## src/rtl/mult_hilo_unit.sv

```systemverilog
// mult_hilo_unit: sequential radix-2 shift-add multiplier for MULT/MULTU.
// The operands come from the register-file read ports. The 2*WIDTH-bit
// product is written to the HI/LO registers, which the MFHI/MFLO write-back
// path reads.
//
// Ports:
//   clk        rising-edge clock
//   reset      synchronous, active-high; has priority over everything else
//   start      request a multiply; ignored while busy
//   is_signed  1 = MULT (two's complement), 0 = MULTU; captured with start
//   operand_a  multiplicand (register-file read_data1)
//   operand_b  multiplier   (register-file read_data2)
//   busy       high while iterating (state RUN)
//   done       one-cycle pulse; hi/lo hold the new product in this cycle
//   hi, lo     upper/lower halves of the last completed product
module mult_hilo_unit #(
  parameter int unsigned WIDTH = 32
) (
  input  logic             clk,
  input  logic             reset,
  input  logic             start,
  input  logic             is_signed,
  input  logic [WIDTH-1:0] operand_a,
  input  logic [WIDTH-1:0] operand_b,
  output logic             busy,
  output logic             done,
  output logic [WIDTH-1:0] hi,
  output logic [WIDTH-1:0] lo
);

  localparam int unsigned CW = $clog2(WIDTH + 1);

  typedef enum logic [1:0] {
    IDLE,
    RUN,
    DONE
  } state_t;

  state_t             r_state;
  logic [WIDTH-1:0]   r_mcand;
  logic [WIDTH-1:0]   r_mplier;
  logic [WIDTH-1:0]   r_acc;
  logic               r_neg;
  logic [CW-1:0]      r_cnt;
  logic [WIDTH-1:0]   r_hi;
  logic [WIDTH-1:0]   r_lo;

  logic [WIDTH-1:0]   w_abs_a;
  logic [WIDTH-1:0]   w_abs_b;
  logic               w_neg;
  logic [WIDTH:0]     w_sum;
  logic [2*WIDTH-1:0] w_result;
  logic [2*WIDTH-1:0] w_final;

  always_comb begin
    // Negating -2^(WIDTH-1) gives 2^(WIDTH-1). That value is correct when
    // the result is read as unsigned, so this step cannot overflow.
    w_abs_a = (is_signed && operand_a[WIDTH-1]) ? (~operand_a + WIDTH'(1)) : operand_a;
    w_abs_b = (is_signed && operand_b[WIDTH-1]) ? (~operand_b + WIDTH'(1)) : operand_b;
    w_neg   = is_signed & (operand_a[WIDTH-1] ^ operand_b[WIDTH-1]);

    // Add with one extra bit so the carry is kept.
    w_sum = {1'b0, r_acc} + (r_mplier[0] ? {1'b0, r_mcand} : '0);

    // {carry, acc, multiplier} shifted right by one. This is the full
    // product once the last iteration completes.
    w_result = {w_sum, r_mplier[WIDTH-1:1]};
    w_final  = r_neg ? (~w_result + (2*WIDTH)'(1)) : w_result;
  end

  always_ff @(posedge clk) begin
    if (reset) begin
      r_state  <= IDLE;
      r_mcand  <= '0;
      r_mplier <= '0;
      r_acc    <= '0;
      r_neg    <= 1'b0;
      r_cnt    <= '0;
      r_hi     <= '0;
      r_lo     <= '0;
    end else begin
      case (r_state)
        IDLE, DONE: begin
          if (start) begin
            r_mcand  <= w_abs_a;
            r_mplier <= w_abs_b;
            r_neg    <= w_neg;
            r_acc    <= '0;
            r_cnt    <= CW'(WIDTH);
            r_state  <= RUN;
          end else begin
            r_state  <= IDLE;
          end
        end
        RUN: begin
          r_acc    <= w_sum[WIDTH:1];
          r_mplier <= {w_sum[0], r_mplier[WIDTH-1:1]};
          r_cnt    <= r_cnt - CW'(1);
          if (r_cnt == CW'(1)) begin
            r_hi    <= w_final[2*WIDTH-1:WIDTH];
            r_lo    <= w_final[WIDTH-1:0];
            r_state <= DONE;
          end
        end
        default: r_state <= IDLE;
      endcase
    end
  end

  assign busy = (r_state == RUN);
  assign done = (r_state == DONE);
  assign hi   = r_hi;
  assign lo   = r_lo;

endmodule
```

## config.mk

```make
export PLATFORM = asap7
export DESIGN_NAME = mult_hilo_unit
export DESIGN_NICKNAME = d
export VERILOG_FILES = /design/src/rtl/mult_hilo_unit.sv
export SDC_FILE = /design/constraint.sdc
export NUM_CORES = 1
export LEC_CHECK = 0
export BUFFER_PORTS_ARGS = -buffer_cell BUFx2_ASAP7_75t_R
export CAP_MARGIN = 10
export CELL_PAD_IN_SITES_DETAIL_PLACEMENT = 1
export CELL_PAD_IN_SITES_GLOBAL_PLACEMENT = 1
export CORE_ASPECT_RATIO = 2
export CORE_MARGIN = 1
export CORE_UTILIZATION = 52
export CORNER = BC
export CTS_CLUSTER_DIAMETER = 10
export DETAILED_ROUTE_END_ITERATION = 6
export GPL_TIMING_DRIVEN = 0
export PLACE_DENSITY = 0.89
export SETUP_SLACK_MARGIN = 50.0
export SLEW_MARGIN = 20
export SYNTH_ARGS = -nofsm -noshare
export SYNTH_HDL_FRONTEND = slang
export SYNTH_SLANG_ARGS = --single-unit
```

## constraint.sdc

```tcl
# times in ps, capacitances in fF
create_clock -name clk -period 1280 [get_ports clk]
set_input_delay 256 -clock clk [delete_from_list [all_inputs] [get_ports clk]]
set_output_delay 256 -clock clk [all_outputs]
set_load 0.5 [all_outputs]
```

Word-level counts from Yosys, hierarchy flattened
Index checks and enable logic that the tools add are counted.
{"block": "totals", "ff_bits": 169, "inputBits": 68}
{"block": "op_classes", "n_bitwise": 5, "eq_ne": 5, "add_sub_neg": 5, "n_reduce_logical": 8, "muxes": 13}
{"operator": "$mux 32", "n": 5}
{"operator": "$pmux 32 s2", "n": 2}
{"operator": "$add 32x1->32 const B", "n": 2}
{"operator": "$add 64x1->64 const B", "n": 1}
{"operator": "$mux 64", "n": 1}
{"operator": "$not 32->32", "n": 2}
{"operator": "$not 64->64", "n": 1}
{"operator": "$add 32x32->33", "n": 1}
{"operator": "$pmux 6 s2", "n": 1}
{"operator": "$eq 6x1->1 const B", "n": 1}
{"operator": "$mux 6", "n": 1}
{"operator": "$reduce_and 2->1", "n": 3}
{"operator": "$sub 6x1->6 const B", "n": 1}
{"operator": "$pmux 2 s2", "n": 1}
{"operator": "$eq 2x1->1 const B", "n": 1}
{"operator": "$eq 2x2->1 const B", "n": 1}
{"operator": "$logic_and 1x1->1", "n": 2}
{"operator": "$logic_not 2->1", "n": 1}
{"operator": "$mux 2", "n": 1}
{"operator": "$ne 2x1->1 const B", "n": 1}
{"operator": "$ne 2x2->1 const B", "n": 1}
{"operator": "$reduce_bool 2->1", "n": 1}
{"operator": "$reduce_or 2->1", "n": 1}
{"operator": "$and 1x1->1", "n": 1}
{"operator": "other kinds (2)", "n": 2}

Longest topological paths before layout
Gate-level depths: netlist of run 1.
{"block": "depth", "depth_word": 5, "mapped_depth": 18}

Worst setup path after synthesis of run 1
OpenSTA, ideal clock, no wires.
{"block": "synth_path", "path_type": "input port to flip-flop", "startpoint": "input operand_a[4]", "endpoint": "register r_mcand[31]", "setup_ps": 15.4, "stages": 11, "path_buffers": 0, "t_arrival_ps": 590.5, "setup_slack_ps": 674.1, "path_cell_list": "OR5x1 -> OR4x1 -> OR3x1 -> OR4x1 -> OR5x1 -> OR4x1 -> OR2x2 -> OR5x1 -> OR4x1 -> OA211x2 -> NOR2x2"}
{"block": "synth_between", "elab_chain_len": 3}
{"element": "start: declaration", "line": "23", "text": "input logic [WIDTH-1:0] operand_a,"}
{"element": "$not 32->32", "line": "58", "text": "w_abs_a = (is_signed && operand_a[WIDTH-1]) ? (~operand_a + WIDTH'(1)) : operand_a;"}
{"element": "$add 32x1->32", "line": "58"}
{"element": "$mux 32", "line": "58"}
{"element": "end signal: assignment", "line": "85", "text": "r_mcand <= w_abs_a;"}
{"element": "end: declaration", "line": "40", "text": "logic [WIDTH-1:0] r_mcand;"}
Every way passes these cells.
A chain may end at the register's enable or synchronous reset.

Worst setup path after layout of run 1
{"block": "layout_path", "startpoint": "input operand_a[3]", "endpoint": "register r_mcand[31]"}
Same word-level chain as after synthesis.

==> impl_metrics.json, run 1 <==
{
  "grt_util_all_layers_pct": 13.58,
  "numCtsBuffers": 17,
  "final.setup.tns_ps": 0,
  "synth_comb_area_leader": "compound AO/OA/AOI/OAI gates",
  "cp_slowest_cell": "OR5x1",
  "cp-start-kind": "input pin",
  "power.density_nw_per_um2": 2705,
  "tightest_slew_ps": 103.6,
  "yosys_warnings": 1,
  "clkTransAtPathRegs_ps": 16,
  "fp.dieW_um": 16.22,
  "drt-m2-wl_um": 2030,
  "synth_top_area_cell": "DFFHQNx1",
  "worstPathCellList": "BUFx2 -> OR5x1 -> OR4x1 -> OR3x1 -> OR4x1 -> OR5x1 -> OR4x1 -> OR2x2 -> OR5x1 -> OR4x1 -> OA211x2 -> NOR2x2",
  "max_freq_ghz": 1.702,
  "whs_endpoint": "hi[23]$_SDFFE_PP0P_",
  "synth_seq_cells": 169,
  "syn_avg_cell_area_um2": 0.1235,
  "grt_setup_unrepaired": "false",
  "synth-simple-area-share_pct": 23.14,
  "synthAdderAreaFrac_pct": 1.095,
  "drc": 0,
  "cp-end-kind": "register",
  "drv_slew": 0,
  "slew_headroom_pct": 67.62,
  "die_h_um": 30.45,
  "period_share_pct": 45.91,
  "ios": 134,
  "place_hpwl_um": 4367,
  "grt_first_pass_wirelength_um": 8481,
  "layoutNonFillerInstCount": 2078,
  "vias": 16990,
  "min_period_ps": 587.7,
  "synth_nets": 1772,
  "hp-start": "hi[23]$_SDFFE_PP0P_",
  "drtIter0Drc": 378,
  "initial_core_util_pct": 52.45,
  "ir_drop_mv": 1.420,
  "row_count": 105,
  "cts.path.max_buffers": 2,
  "port_buffers": 133,
  "clkPwrFrac_pct": 39.9,
  "yosys_most_used_dff": "DFFHQNx1",
  "grt_max_degree": 20,
  "synthXorXnorAreaFrac_pct": 13.72,
  "fin_skew_ps": 5.926,
  "dieArea_um2": 493.9,
  "root_buffer": "BUFx8",
  "path_max_fanout": 6,
  "n_antenna_cell": 0,
  "holdWs_ps": 44.77,
  "avgViaCountPerCell": 8.176,
  "hold_path_depth": 2,
  "syn2layout_area_growth_pct": 12.11,
  "nNetsFinal": 1924,
  "ys_seq_area_share_pct": 23.42,
  "r2r_start": "r_mplier[0]$_SDFFE_PP0P_",
  "cap_viol_max_count": 0,
  "p_seq_share_pct": 34.9,
  "netlist_instances": 1703,
  "pwr-share-comb_pct": 25.2,
  "ys_top_cells_by_area": "DFFHQNx1 (23%), XNOR2x2 (7.9%), AO21x1 (6.4%)",
  "tritoncts": "built",
  "switching_share_pct": 32.22,
  "coreArea_um2": 401.1,
  "p_leak_nw": 165.4,
  "hp-class": "register to register",
  "wl_m4_um": 551,
  "htreeDepth": 4,
  "async_reset_ff_share_pct": 0,
  "holdBufCountCts": 0,
  "dp_slack_ps": 625.3,
  "ant_nets": 0,
  "reg2reg_to": "hi[22]$_SDFFE_PP0P_",
  "grt_pass1_vias": 15610,
  "cts.sinks": 169,
  "dr.pass1.iters": 6,
  "cts_setup_buffers": 0,
  "fill_cells": 2990,
  "synth_cell_type_count": 41,
  "postLayoutSetupSlackWorst_ps": 692.3,
  "path_class": "input pin to register",
  "p_int_w": 0.0004323,
  "wirelength_um": 5676,
  "synth_area_um2": 210.4,
  "worst_path_largest_cell_delay_ps": 45,
  "power_switching_w": 0.0002056,
  "dp_cells": 2046,
  "crit_top_cell": "OR4x1",
  "worstPathRequired_ps": 1329,
  "r2r_cells": 18,
  "grt-ovfl-total": 0,
  "rrSetupSlack_ps": 694,
  "synth_compound_area_share_pct": 30.82,
  "power_w": 0.0006381,
  "cts_resized": 0,
  "drive_gt1_share_pct": 47.22,
  "hold_violations": 0,
  "synth_top_area_share_pct": 23.42,
  "wl_m3_um": 2909,
  "outcome": "completed",
  "clk_latency_ps": 63,
  "finalSetupViolations": 0,
  "wl_per_cell_um": 2.731,
  "cp.arrival_ps": 637,
  "place.gp.congestion": 0.6129
}
==> power groups by stage <==
stage               Combinational (W)  Clock (W)  Sequential, W
global route                 0.000166   0.000261       0.000223
floorplan                    0.000132          0       0.000228
global placement             0.000158          0       0.000229
finish                       0.000161   0.000254       0.000223
detailed placement           0.000159          0       0.000229
CTS                          0.000160   0.000255       0.000223
==> synth_stat cells, types with 2 or more instances <==
| cell | n |
|---|---|
| AND2x2 | 105 |
| AND3x1 | 65 |
| AND4x1 | 29 |
| AND5x1 | 14 |
| AO211x2 | 6 |
| AO21x1 | 154 |
| AO221x1 | 13 |
| AO22x1 | 4 |
| AO31x2 | 20 |
| AO32x1 | 8 |
| AOI211x1 | 10 |
| AOI21x1 | 25 |
| AOI221x1 | 3 |
| BUFx2 | 145 |
| BUFx5 | 2 |
| DFFHQNx1 | 169 |
| INVx1 | 124 |
| MAJx2 | 16 |
| NAND2x1 | 79 |
| NAND3x1 | 8 |
| NOR2x1 | 68 |
| NOR3x1 | 8 |
| OA211x2 | 99 |
| OA21x2 | 75 |
| OA22x2 | 15 |
| OA31x2 | 8 |
| OAI21x1 | 35 |
| OAI22x1 | 61 |
| OR2x2 | 40 |
| OR3x1 | 68 |
| OR4x1 | 32 |
| OR5x1 | 8 |
| XNOR2x2 | 104 |
| XOR2x2 | 76 |
==> how the worst max path moves through the flow <==
| stage | from | endpoint | cells after the start |
|---|---|---|---|
| floorplan | operand_a[4] | r_mcand[31]$_SDFFE_PP0P_ | 11 |
| global placement | operand_a[3] | r_mcand[31]$_SDFFE_PP0P_ | 12 |
| detailed placement | operand_a[3] | r_mcand[31]$_SDFFE_PP0P_ | 12 |
| CTS | operand_a[3] | r_mcand[31]$_SDFFE_PP0P_ | 12 |
| global route | operand_a[3] | r_mcand[31]$_SDFFE_PP0P_ | 12 |
| finish | operand_a[3] | r_mcand[31]$_SDFFE_PP0P_ | 12 |
==> logic make-up after synthesis <==
group	Yosys count
compound gates	539
fa+ha+maj	17
simple gates	525
buf+inv	273
flops	169
xor+xnor	180
==> layout by cell type (no fill, tap or decap), types with 2 or more instances in the layout <==
cell type	instances
XNOR2x2	104
CKINVDCx9p33	2
OR2x2	40
BUFx5	2
AND3x1	65
AO32x1	8
NAND2x1	79
AND5x1	14
CKINVDCx10	2
AOI221x1	3
OR3x1	68
INVx1	124
OA211x2	99
OR5x1	8
CKINVDCx5p33	4
AOI21x1	25
BUFx16f	16
NOR3x1	8
AO21x1	154
OAI22x1	61
MAJx2	16
NOR2x1	68
XOR2x2	76
AND2x2	105
AO221x1	13
AO211x2	6
OA21x2	75
OA31x2	8
OR4x1	32
OAI21x1	35
AO31x2	20
OA22x2	15
AND4x1	29
NAND3x1	8
BUFx2	278
INVx6	2
AO22x1	4
AOI211x1	10
DFFHQNx1	169
==> sequential cells by signal (all words and copies together), names as in the netlist <==
name      count
r_state       2
r_neg         1
r_mplier     32
r_cnt         6
r_acc        32
r_mcand      32
lo           32
hi           32
==> final cells by class <==
type	instances	area (um^2)	share of cell area (%)
clock buffer	18	5.745	2.435
clock inverter	14	3.922	1.663
timing repair buffer	133	9.696	4.111
buffer	149	10.99	4.661
sequential	169	49.28	20.89
multi-input combinational	1261	144.7	61.34
inverter	124	5.424	2.299
tap	210	6.124	2.596
==> layer usage <==
layer  part of all wire (%)  track usage [%]  vias up
M2                       36            30.18     9450
M5                      3.3            3.735        0
M1                        -                -     6320
M4                      9.7            2.497      124
M6                        0                0        0
M7                        0                0        -
M3                       51            29.12     1095
==> through the flow <==
stage | utilization (%) | area (um^2)
floorplan | - | 210.4
finish | 58.81 | 235.9
CTS | 58.81 | 235.9
detailed placement | 56.40 | 226.2
global route | 58.81 | 235.9
global placement | 56.40 | 226.2
==> worst max-delay path, delay by kind of cell <==
kind | cells | cell delay [ps]
simple gates | 10 | 332
buf+inv | 1 | 13
compound gates | 1 | 30
No activity file was read; power rests on OpenSTA's default activity.
==> run 2: changes to the inputs <==
--- a/config.mk
+++ b/config.mk
@@ -5,18 +5,19 @@
 export SDC_FILE = /design/constraint.sdc
 export NUM_CORES = 1
 export LEC_CHECK = 0
+export ABC_AREA = 1
 export BUFFER_PORTS_ARGS = -buffer_cell BUFx2_ASAP7_75t_R
 export CAP_MARGIN = 10
 export CELL_PAD_IN_SITES_DETAIL_PLACEMENT = 1
 export CELL_PAD_IN_SITES_GLOBAL_PLACEMENT = 1
 export CORE_ASPECT_RATIO = 2
 export CORE_MARGIN = 1
-export CORE_UTILIZATION = 52
+export CORE_UTILIZATION = 43
 export CORNER = BC
 export CTS_CLUSTER_DIAMETER = 10
 export DETAILED_ROUTE_END_ITERATION = 6
 export GPL_TIMING_DRIVEN = 0
-export PLACE_DENSITY = 0.89
+export PLACE_DENSITY = 0.8
 export SETUP_SLACK_MARGIN = 50.0
 export SLEW_MARGIN = 20
 export SYNTH_ARGS = -nofsm -noshare
==> constraint.sdc (replaced) <==
# times in ps, capacitances in fF
create_clock -name clk -period 474 [get_ports clk]
set_input_delay 94.8 -clock clk [delete_from_list [all_inputs] [get_ports clk]]
set_output_delay 94.8 -clock clk [all_outputs]
set_load 0.5 [all_outputs]
==> run 2 against run 1 <==
Synthesized cell count is 8.7% higher. Sequential share of layout area is 0.28 points lower. Core utilization is 10 points lower. Critical endpoint is now hi[25]$_SDFFE_PP0P_. Global-route usage is 1.3 points lower. Worst hold slack worse by 4.6 ps. Sequential power grew to 2.7 times the previous value.
==> impl_metrics.json, run 2 <==
{
  "hp-start": "r_mcand[0]$_SDFFE_PP0P_",
  "final.setup.tns_ps": 0,
  "yosysMostFrequentCell": "INVx1",
  "drt-m2-wl_um": 1733,
  "power_switching_w": 0.0005367,
  "multi_input_area_um2": 145.4,
  "place.gp.congestion": 0.6246,
  "row_count": 116,
  "grt-ovfl-total": 0,
  "p_int_w": 0.001248,
  "wl_m4_um": 298,
  "hold_path_depth": 1,
  "worst_path_largest_cell_delay_ps": 62,
  "dr.pass1.iters": 4,
  "numCtsBuffers": 17,
  "avgViaCountPerCell": 7.047,
  "synth_area_um2": 213.7,
  "worstPathRequired_ps": 523,
  "synth_nets": 1920,
  "fp.dieW_um": 17.76,
  "synth_cell_type_count": 37,
  "grt_setup_unrepaired": "false",
  "whs_endpoint": "r_mcand[0]$_SDFFE_PP0P_",
  "utilization_pct": 48.59,
  "netlist_instances": 1851,
  "clk_latency_ps": 68,
  "cp-start-kind": "register",
  "tightest_slew_ps": 75.86,
  "max_freq_ghz": 2.414,
  "path_max_fanout": 10,
  "cp_slowest_cell": "FAx1",
  "reg2reg_to": "hi[25]$_SDFFE_PP0P_",
  "dieArea_um2": 595.6,
  "power.density_nw_per_um2": 7466,
  "async_reset_ff_share_pct": 0,
  "hp-class": "register to register",
  "grt_util_all_layers_pct": 12.25,
  "path_class": "register to register",
  "synth_top_area_share_pct": 23.06,
  "place_hpwl_um": 5264,
  "fin_skew_ps": 13.00,
  "crit_top_cell": "NAND2x1",
  "pwr-share-comb_pct": 25.5,
  "n_antenna_cell": 0,
  "p_leak_nw": 164.9,
  "hold_violations": 0,
  "r2r_start": "r_mplier[0]$_SDFFE_PP0P_",
  "synth_seq_cells": 169,
  "port_buffers": 133,
  "worstPathCellList": "BUFx12f -> BUFx12f -> OR2x6 -> INVx1 -> FAx1 -> INVx1 -> NOR2x1 -> AND3x1 -> AND3x1 -> NAND2x1 -> NOR3x1 -> NAND2x1 -> OAI21x1 -> NAND2x1 -> XOR2x2 -> AOI21x1",
  "drtIter0Drc": 179,
  "yosys_most_used_dff": "DFFHQNx1",
  "synth_common_cells": "INVx1 (265), NOR2x1 (197), DFFHQNx1 (169), AO21x1 (163), NAND2x1 (151)",
  "final_cell_mix": "INVx1 (265), BUFx2 (204), NOR2x1 (197)",
  "cts.sinks": 169,
  "grt_first_pass_wirelength_um": 8893,
  "fill_cells": 3465,
  "vias": 15860,
  "synth_top_area_cell": "DFFHQNx1",
  "tritoncts": "built",
  "grt_max_degree": 17,
  "drive_gt1_share_pct": 34.69,
  "p_seq_share_pct": 34.1,
  "ff_latch_area_um2": 49.30,
  "r2r_cells": 16,
  "cp.arrival_ps": 464,
  "syn2layout_area_growth_pct": 11.89,
  "yosys_warnings": 1,
  "initial_core_util_pct": 43.43,
  "coreArea_um2": 492.2,
  "power_w": 0.001785,
  "root_buffer": "BUFx8",
  "die_h_um": 33.53,
  "cts.path.max_buffers": 2,
  "nNetsFinal": 2074,
  "htreeDepth": 4,
  "min_period_ps": 414.2,
  "finalSetupViolations": 0,
  "switching_share_pct": 30.06,
  "wl_m3_um": 3657,
  "drc": 0,
  "syn_avg_cell_area_um2": 0.1155,
  "grt_pass1_vias": 15920,
  "outcome": "completed",
  "wirelength_um": 6014,
  "ios": 134,
  "slew_headroom_pct": 76.29,
  "cp-end-kind": "register",
  "cap_viol_max_count": 0,
  "ys_top_cells_by_area": "DFFHQNx1 (23%), XOR2x2 (11%), NOR2x1 (8.1%)",
  "ys_seq_area_share_pct": 23.06,
  "wl_per_cell_um": 2.673,
  "final_common_cell": "INVx1",
  "rrSetupSlack_ps": 60,
  "ant_nets": 0,
  "drv_slew": 0,
  "ir_drop_mv": 4.498,
  "clkTransAtPathRegs_ps": 12,
  "period_share_pct": 87.38,
  "clkPwrFrac_pct": 40.4
}
## run 2: worst max path at each step
stage | end | start | cells past startpoint
after floorplan | hi[24]$_SDFFE_PP0P_ | r_mplier[0]$_SDFFE_PP0P_ | 19
after global placement | hi[24]$_SDFFE_PP0P_ | r_mplier[0]$_SDFFE_PP0P_ | 19
after detailed placement | hi[24]$_SDFFE_PP0P_ | r_mplier[0]$_SDFFE_PP0P_ | 19
after CTS | hi[24]$_SDFFE_PP0P_ | r_mplier[0]$_SDFFE_PP0P_ | 19
after global routing | hi[24]$_SDFFE_PP0P_ | r_mplier[0]$_SDFFE_PP0P_ | 19
final | hi[25]$_SDFFE_PP0P_ | r_mplier[0]$_SDFFE_PP0P_ | 16
## run 2: layout make-up
class,instances,share of cell area (%)
multi-input combinational,1321,60.79
clock inverter,6,0.5609
buffer,75,2.609
clock buffer,26,3.103
timing repair buffer,135,4.128
sequential,169,20.61
inverter,286,5.365
tap,232,2.829
## run 2: power groups by stage
stage	clock [W]	sequential, W	combinational (W)
2_1_floorplan	0	0.000622	0.000376
3_3_place_gp	0	0.000625	0.000449
3_5_place_dp	0	0.000626	0.000454
4_1_cts	0.000727	0.000610	0.000456
5_1_grt	0.000741	0.000611	0.000473
6_report	0.000720	0.000609	0.000455
## run 2: critical path, delay by kind of cell, from the launching register on
family / cells / cell delay, ps
xor gates and xnor gates: 1 / 22
adders and majority gates: 1 / 62
DFF: 1 / 54
and+or+nand+nor: 8 / 141
buffers and inverters: 4 / 89
AOI/OAI and AO/OA: 2 / 21
## run 2: through the flow
step	cell area, um^2	setup WS, ps	std cells	hold slack, ps
5_1_grt	239.1	49.07	2250	40.95
3_3_place_gp	230.2	69.13	2216	39.35
3_5_place_dp	230.2	62.92	2216	39.90
4_1_cts	239.0	50.60	2248	40.16
6_report	239.1	59.83	2250	40.17
2_1_floorplan	213.7	99.98	1851	38.29
## run 2: timing repair
action / 4_1_cts / 5_1_grt
hold buffers: 0 / 0
setup buffers: 0 / 2
resized for setup: 0 / 1
hold endpoints to repair: 0 / 0
setup endpoints to repair: 0 / 6
## run 2: layer usage
layer / part of all wire [%] / GRT usage [%]
M2: 29 / 19.76
M3: 61 / 31.90
M4: 5.0 / 1.641
M5: 5.4 / 4.862
M6: 0 / 0
M7: 0 / 0
## run 2: logic make-up after synthesis
| family | Yosys count | synth area share (%) |
|---|---|---|
| adders and majority gates | 1 | 0.09550 |
| and+or+nand+nor | 614 | 28.88 |
| AOI/OAI and AO/OA | 544 | 26.84 |
| xor gates and xnor gates | 162 | 12.20 |
| buffers and inverters | 361 | 8.923 |
| DFF | 169 | 23.06 |
